--- src/rtl/board_scanner_pkg.sv ---
// Shared types and constants for the board_scanner shift-register chain reader.
package board_scanner_pkg;

  typedef enum logic [2:0] {
    IDLE,
    LOAD,
    SHIFT_LO,
    SHIFT_HI,
    COMMIT
  } scan_state_t;

  localparam int SCAN_COUNT_W = 16;

  // Counter width that can hold values 0..n-1; never narrower than one bit.
  function automatic int cnt_w(input int n);
    return (n > 1) ? $clog2(n) : 1;
  endfunction

endpackage

--- src/rtl/board_scanner_if.sv ---
// Sensor-chain pins plus the debounced-word interface to the I/O manager.
interface board_scanner_if #(parameter int NUM_BITS = 32);
  import board_scanner_pkg::*;

  logic                    scan_en;
  logic                    in_val;
  logic                    sr_clk;
  logic                    parallel_mode;
  logic [NUM_BITS-1:0]     sensor_data;
  logic                    data_valid;
  logic                    changed;
  logic [NUM_BITS-1:0]     change_mask;
  logic                    change_ack;
  logic [SCAN_COUNT_W-1:0] scan_count;

  modport slave (
    input  scan_en, in_val, change_ack,
    output sr_clk, parallel_mode, sensor_data, data_valid, changed, change_mask, scan_count
  );

  modport master (
    output scan_en, in_val, change_ack,
    input  sr_clk, parallel_mode, sensor_data, data_valid, changed, change_mask, scan_count
  );

endinterface

--- src/rtl/board_scanner_tick.sv ---
// CLK_DIV down-counter: o_tc is high on the last cycle of a timed phase.
// i_restart reloads the count so the next phase lasts exactly CLK_DIV cycles.
module scanner_tick
  import board_scanner_pkg::*;
#(
  parameter int CLK_DIV = 50
) (
  input  logic clock,
  input  logic reset,
  input  logic i_restart,
  output logic o_tc
);

  localparam int            CW       = cnt_w(CLK_DIV);
  localparam logic [CW-1:0] LOAD_VAL = CW'(CLK_DIV - 1);

  logic [CW-1:0] r_cnt;

  always_ff @(posedge clock or negedge reset) begin
    if (!reset) begin
      r_cnt <= LOAD_VAL;
    end else if (i_restart) begin
      r_cnt <= LOAD_VAL;
    end else if (r_cnt != '0) begin
      r_cnt <= r_cnt - CW'(1);
    end
  end

  assign o_tc = (r_cnt == '0);

endmodule

--- src/rtl/board_scanner.sv ---
// Scans a PISO chain into a NUM_BITS word, debounces it and flags changes (sticky, acked).
// BOARD_SCANNER_CHANGE_MASK_EN builds the per-bit change mask; otherwise change_mask is 0.
module board_scanner
  import board_scanner_pkg::*;
#(
  parameter int NUM_BITS = 32,
  parameter int CLK_DIV  = 50,
  parameter int DEBOUNCE = 4
) (
  input  logic            clock,
  input  logic            reset,
  board_scanner_if.slave  bus
);

  localparam int            IW         = cnt_w(NUM_BITS);
  localparam int            SW         = cnt_w(DEBOUNCE);
  localparam logic [SW-1:0] STABLE_MAX = SW'(DEBOUNCE - 1);

  scan_state_t r_state, w_state_nxt;
  logic w_restart, w_tc, w_sample, w_idx_load, w_idx_dec, w_commit;

  logic                    r_in_s1, r_in_s2;
  logic [IW-1:0]           r_idx;
  logic [NUM_BITS-1:0]     r_raw, r_prev_raw, r_sensor_data;
  logic [SW-1:0]           r_stable, w_stable_nxt;
  logic                    r_sr_clk, r_parallel_mode, r_data_valid, r_changed;
  logic [SCAN_COUNT_W-1:0] r_scan_count;
  logic                    w_do_commit, w_new_flip;

  scanner_tick #(.CLK_DIV(CLK_DIV)) u_tick (
    .clock     (clock),
    .reset     (reset),
    .i_restart (w_restart),
    .o_tc      (w_tc)
  );

  always_ff @(posedge clock or negedge reset) begin
    if (!reset) r_state <= IDLE;
    else        r_state <= w_state_nxt;
  end

  always_comb begin
    w_state_nxt = r_state;
    w_restart   = 1'b0;
    w_sample    = 1'b0;
    w_idx_load  = 1'b0;
    w_idx_dec   = 1'b0;
    w_commit    = 1'b0;
    case (r_state)
      IDLE: begin
        w_restart = 1'b1;
        if (bus.scan_en) w_state_nxt = LOAD;
      end
      LOAD: if (w_tc) begin
        w_restart   = 1'b1;
        w_idx_load  = 1'b1;
        w_state_nxt = SHIFT_LO;
      end
      SHIFT_LO: if (w_tc) begin
        w_restart   = 1'b1;
        w_sample    = 1'b1;
        w_state_nxt = SHIFT_HI;
      end
      SHIFT_HI: if (w_tc) begin
        w_restart = 1'b1;
        if (r_idx == '0) begin
          w_state_nxt = COMMIT;
        end else begin
          w_idx_dec   = 1'b1;
          w_state_nxt = SHIFT_LO;
        end
      end
      COMMIT: begin
        w_restart   = 1'b1;
        w_commit    = 1'b1;
        w_state_nxt = bus.scan_en ? LOAD : IDLE;
      end
      default: w_state_nxt = IDLE;
    endcase
  end

  assign w_stable_nxt = (r_raw != r_prev_raw) ? '0 :
                        (r_stable == STABLE_MAX) ? r_stable : r_stable + SW'(1);
  assign w_do_commit  = w_commit && (w_stable_nxt == STABLE_MAX);
  assign w_new_flip   = w_do_commit && (r_raw != r_sensor_data);

  // Pin outputs are registered from the next state so they align with the state itself.
  always_ff @(posedge clock or negedge reset) begin
    if (!reset) begin
      r_in_s1         <= 1'b0;
      r_in_s2         <= 1'b0;
      r_idx           <= '0;
      r_raw           <= '0;
      r_prev_raw      <= '0;
      r_stable        <= '0;
      r_sensor_data   <= '0;
      r_sr_clk        <= 1'b0;
      r_parallel_mode <= 1'b1;
      r_data_valid    <= 1'b0;
      r_changed       <= 1'b0;
      r_scan_count    <= '0;
    end else begin
      r_in_s1         <= bus.in_val;
      r_in_s2         <= r_in_s1;
      r_sr_clk        <= (w_state_nxt == SHIFT_HI);
      r_parallel_mode <= (w_state_nxt != LOAD);
      if (w_idx_load)    r_idx <= IW'(NUM_BITS - 1);
      else if (w_idx_dec) r_idx <= r_idx - IW'(1);
      if (w_sample) r_raw[r_idx] <= r_in_s2;
      if (w_commit) begin
        r_scan_count <= r_scan_count + SCAN_COUNT_W'(1);
        r_stable     <= w_stable_nxt;
        r_prev_raw   <= r_raw;
      end
      if (w_do_commit) begin
        r_data_valid  <= 1'b1;
        r_sensor_data <= r_raw;
      end
      // A new flip in the ack cycle wins over the clear.
      if (w_new_flip)          r_changed <= 1'b1;
      else if (bus.change_ack) r_changed <= 1'b0;
    end
  end

`ifdef BOARD_SCANNER_CHANGE_MASK_EN
  logic [NUM_BITS-1:0] r_change_mask;

  always_ff @(posedge clock or negedge reset) begin
    if (!reset) begin
      r_change_mask <= '0;
    end else begin
      r_change_mask <= (bus.change_ack ? '0 : r_change_mask) |
                       (w_new_flip ? (r_raw ^ r_sensor_data) : '0);
    end
  end

  assign bus.change_mask = r_change_mask;
`else
  assign bus.change_mask = '0;
`endif

  assign bus.sr_clk        = r_sr_clk;
  assign bus.parallel_mode = r_parallel_mode;
  assign bus.sensor_data   = r_sensor_data;
  assign bus.data_valid    = r_data_valid;
  assign bus.changed       = r_changed;
  assign bus.scan_count    = r_scan_count;

endmodule

--- src/flat_wrapper.sv ---
// flat-port wrapper written by rule: the top's interface ports become plain ports
module board_scanner_flat import board_scanner_pkg::*;
#(
  parameter int NUM_BITS = 32,
  parameter int CLK_DIV  = 50,
  parameter int DEBOUNCE = 4
)
  (clock, reset, bus_scan_en, bus_in_val, bus_change_ack, bus_sr_clk, bus_parallel_mode, bus_sensor_data, bus_data_valid, bus_changed, bus_change_mask, bus_scan_count);
  board_scanner_if #(.NUM_BITS(NUM_BITS)) bus_i ();
  input  logic clock;
  input  logic reset;
  input wire logic [$bits(bus_i.scan_en)-1:0] bus_scan_en;
  input wire logic [$bits(bus_i.in_val)-1:0] bus_in_val;
  input wire logic [$bits(bus_i.change_ack)-1:0] bus_change_ack;
  output wire logic [$bits(bus_i.sr_clk)-1:0] bus_sr_clk;
  output wire logic [$bits(bus_i.parallel_mode)-1:0] bus_parallel_mode;
  output wire logic [$bits(bus_i.sensor_data)-1:0] bus_sensor_data;
  output wire logic [$bits(bus_i.data_valid)-1:0] bus_data_valid;
  output wire logic [$bits(bus_i.changed)-1:0] bus_changed;
  output wire logic [$bits(bus_i.change_mask)-1:0] bus_change_mask;
  output wire logic [$bits(bus_i.scan_count)-1:0] bus_scan_count;
  assign bus_i.scan_en = bus_scan_en;
  assign bus_i.in_val = bus_in_val;
  assign bus_i.change_ack = bus_change_ack;
  assign bus_sr_clk = bus_i.sr_clk;
  assign bus_parallel_mode = bus_i.parallel_mode;
  assign bus_sensor_data = bus_i.sensor_data;
  assign bus_data_valid = bus_i.data_valid;
  assign bus_changed = bus_i.changed;
  assign bus_change_mask = bus_i.change_mask;
  assign bus_scan_count = bus_i.scan_count;
  board_scanner #(.NUM_BITS(NUM_BITS), .CLK_DIV(CLK_DIV), .DEBOUNCE(DEBOUNCE)) u_core (.clock(clock), .reset(reset), .bus(bus_i));
endmodule
--- config.mk ---
export PLATFORM = ihp-sg13g2
export DESIGN_NAME = board_scanner_flat
export DESIGN_NICKNAME = d
export VERILOG_FILES = /design/src/rtl/board_scanner_pkg.sv /design/src/rtl/board_scanner_if.sv /design/src/rtl/board_scanner_tick.sv /design/src/rtl/board_scanner.sv /design/src/flat_wrapper.sv
export SDC_FILE = /design/constraint.sdc
export NUM_CORES = 1
export LEC_CHECK = 0
export BUFFER_PORTS_ARGS = -buffer_cell sg13g2_buf_2
export CAP_MARGIN = 20
export CORE_UTILIZATION = 30
export DETAILED_ROUTE_END_ITERATION = 8
export SYNTH_ARGS = -nofsm -noshare
export SYNTH_HDL_FRONTEND = slang
export SYNTH_SLANG_ARGS = --single-unit
export TNS_END_PERCENT = 20
--- constraint.sdc ---
create_clock -name clock -period 1.25 [get_ports clock]
set_input_delay 0.25 -clock clock [delete_from_list [all_inputs] [get_ports clock]]
set_output_delay 0.25 -clock clock [all_outputs]
set_load 0.01 [all_outputs]
==> impl_results.md <==
* Total I/O pin count at 89
* Count of non-filler cells in the finished layout at 799
* Die X at around 230 µm
* Arr. time, crit path at roughly 1600 ps
* Vias at 4458
* Number of design-rule violations left by the first detailed-router iteration at between 150 and 200
* GRT Metal4 Usage at 0
* Path category of the worst min-delay check: input pin to register
* Seq pwr share at 0.494
* Detail Route Antenna Nets at 0
* Post-detailed-route wirelength per cell at 27.6 µm
* Avg Cell Area, Syn at 21.6 µm²
* Wire length after detailed routing at 22100 µm
* TritonCTS clock tree: done
* Most common cell after layout, fill and taps aside: sg13g2_buf_1
* Register bit count reported by yosys at 134
* Initial Utilization at 0.307
* Overflow after GRT at 0
* Leakage power figure at 1540 nW
* Inserted Diodes at 0
* Run status: finished with violations
* First-pass DRT Iterations at 4
* Filler Cell Count at 2283
* Commonest cells after routing, fill and taps aside: sg13g2_buf_1, sg13g2_dfrbpq_1, sg13g2_mux2_1
* Reg2reg end: u_core.bus.sensor_data[2]
* DRC at 0
* Max-slew headroom at 0.877
* Aggregate global-route resource usage at 0.0552
* Worst clock skew on the final layout at 6.08 ps
* Number of cell rows at between 50 and 60
* Number of max-cap violations at 0
* Flip-flop and latch area at 0.00659 mm²
* Synth Flop Type: sg13g2_dfrbpq_1
* Time the worst path needs with I/O delays and setup at roughly 1400 ps
* Multiplexer area fraction after synthesis at 0.153
* Final max-slew violation count at 0
* Required time worst endpoint at around 1500 ps
* Sw Share at 0.181
* Cell with the largest stage delay on the worst path: sg13g2_and4_2
* Worst reg2reg setup slack at -120 ps
* Well-tap cell count at 0
* Setup slack after layout at -125 ps
* Most utilized layer in the global route result: Metal2
* Growth of design area from synthesis to finish at 29.3%
* Placed Instances at 737
* Vias per inst at 5.58
* Cell internal power dissipation at just over 10 mW
* XOR/XNOR share of the synthesized area at 0.0996
* Metal2 usage at 0.130
* Syn. warnings at 1
* Post-synthesis compound-gate area fraction at 0.0207
* Endpoint kind of the worst setup timing path: register
* Final GP Congestion at roughly 0.55
* R2R depth at 7
* Initial antenna violation count at 0
* Count of final setup violators at 38
* Largest family of logic cells by synthesized area: multiplexers
* RSZ-0062 raised after global routing: true
* Synthesized-area fraction occupied by and/or/nand/nor cells at 0.108
* Clock sink total at 134
* Total die area at 0.0539 mm²
* Total number of H-tree levels at 5
* Critical path's largest stage delay at 260 ps
* Via count of the first global-routing pass at around 5000
* CTS max path bufs at 3
* Violations in the final reports: max-fanout violations, negative setup slack
* Die extent in y at 232 µm
* Maximum frequency from static timing analysis at between 700 and 800 MHz
* Power Dens Cells at 837 mW/mm²
* Total core area at ~0.038 mm²
* Power spent charging and discharging nets at 2.29 mW
* Port buffer count at 56
* Worst reg2reg startpoint: u_core.r_prev_raw[19]
* Combinational share of power at 0.079
* Worst path cell trace: xnor2_1, nand4_1, nor4_2, and4_2, buf_8, buf_1, mux2_2
* Fraction of the yosys area taken by sequential cells at 0.563
* Clock buffers created by TritonCTS at 49
* Maximum vdd drop at ~17 mV
* Metal3 Track Usage GR at 0.0940
* Worst Hold Path Cells at 3
* Gate count after technology mapping at 540
* First-pass GRT wire length at about 34000 µm
* Worst Hold End: u_core.bus.changed
* Post-route total power at roughly 13 mW
* Number of max-fanout violations in the final report at 1
* Post-route fraction of the period consumed by the critical path at 1.10
* Number of library cell types mapped by synthesis at 33
* Clock transition at the registers of the reported paths at about 30 ps
* Largest fanout of any net on the critical path at 5
* Launching element of the worst setup path: u_core.r_prev_raw[19]
* Number of buffers and inverters on the critical path at 2
* Total count of hold-check failures in the final report at 0
* Final HPWL DP at 16600 µm
* CP Launch Type: register
* Combined area of the multi-input logic cells at 0.00455 mm²
* Post-synthesis instance area at 0.0117 mm²
* Largest net degree at the start of global routing at 17
* Transition at the pin with the smallest max-transition slack at 309 ps
* Master cell of the clock root buffer: sg13g2_buf_8
* Proportion of power drawn by the clock network at 0.427
* Skew-Pair Late Insertion Delay at 370 ps
* Launch point of the worst hold path: bus_change_ack
* Worst setup path class: register to register
* Total Nets Final at approximately 800
* Fraction of layout instances using a drive strength above 1 at 0.248
* Crit-path leading delay family: simple AND/OR/NAND/NOR gates
## logic make-up (layout without fill, tap and decap cells)
logic type      after synthesis  after routing
buf+inv                      69            297
compound gates               25             25
xor+xnor                     80             80
other cells                   1             32
flops                       134            134
mux                          98             98
simple gates                133            133
## through the flow
step	setup slack, ps	area [µm²]	hold WS, ps	TNS [ps]	util
after floorplan	-7.98	11900	184	-210	-
after global placement	-131	13300	184	-3700	0.350
after detailed placement	-140	13300	184	-3920	0.350
after CTS	-142	15000	43.7	-4370	0.395
after global routing	-208	15100	45.9	-8100	0.397
final	-125	15100	68.3	-3590	0.397
## cell usage after synthesis, types with 9 or more instances
library cell / number / area, µm²
sg13g2_xnor2_1: 75 / 1090
sg13g2_mux2_1: 92 / 1670
sg13g2_nand2_1: 18 / 131
sg13g2_nor2b_1: 13 / 118
sg13g2_nand3_1: 9 / 81.6
sg13g2_nand4_1: 27 / 294
sg13g2_a21oi_1: 10 / 90.7
sg13g2_o21ai_1: 11 / 99.8
sg13g2_dfrbpq_1: 134 / 6560
sg13g2_buf_1: 50 / 363
sg13g2_nor2_1: 26 / 189
sg13g2_nor3_1: 9 / 81.6
## power by group through the flow
stage,Combinational [mW],Sequential [mW],Clock [mW]
6_report,0.999,6.23,5.39
5_1_grt,1.12,6.25,5.66
4_1_cts,0.969,6.23,5.44
3_5_place_dp,0.944,6.27,0
3_3_place_gp,0.924,6.27,0
2_1_floorplan,0.669,6.22,0
## registers in the layout (all words and copies together) (netlist names)
name and flops:
u_core.bus.sensor_data 32, u_core.r_prev_raw 32, u_core.r_raw 32, u_core.bus.scan_count 16, u_core.u_tick.r_cnt 6, u_core.r_idx 5, u_core.r_state 3, u_core.r_stable 2
u_core.bus.changed 1, u_core.bus.data_valid 1, u_core.bus.parallel_mode 1, u_core.bus.sr_clk 1, u_core.r_in_s1 1, u_core.r_in_s2 1
## worst max path at each step
stage,to,slack (ps),depth (start not counted)
final,u_core.bus.sensor_data[2],-120,7
after floorplan,u_core.bus.sensor_data[7],-8,7
after global routing,u_core.bus.sensor_data[2],-210,7
after global placement,u_core.bus.sensor_data[0],-130,7
after detailed placement,u_core.bus.sensor_data[0],-140,7
after CTS,u_core.bus.sensor_data[0],-140,7
## metal layers
layer   wire, µm  vias up
Metal5         0        -
Metal4       154        0
Metal2     11600     2010
Metal1         -     2415
Metal3     10300       33
## what timing repair did
action,in CTS,in global routing
endpoints found under the hold margin,1,0
setup buffers,3,1
endpoints found under the setup margin,53,73
hold buffers,1,0
pin swaps,10,9
gates resized for setup,18,17
## cell type report
class                   count  share of cell area
clock buffers              51               0.101
clock inverters             6             0.00217
inverters                   7             0.00253
multi-input cells         336               0.302
flip-flops and latches    134               0.438
tie cells                  32              0.0154
repair buffers            233               0.140
## tightest hold or removal path: stages
cell and delay (ps):
sg13g2_buf_2 50, sg13g2_nor2b_1 30, sg13g2_a21o_1 70
No activity file was read; power rests on OpenSTA's default activity.
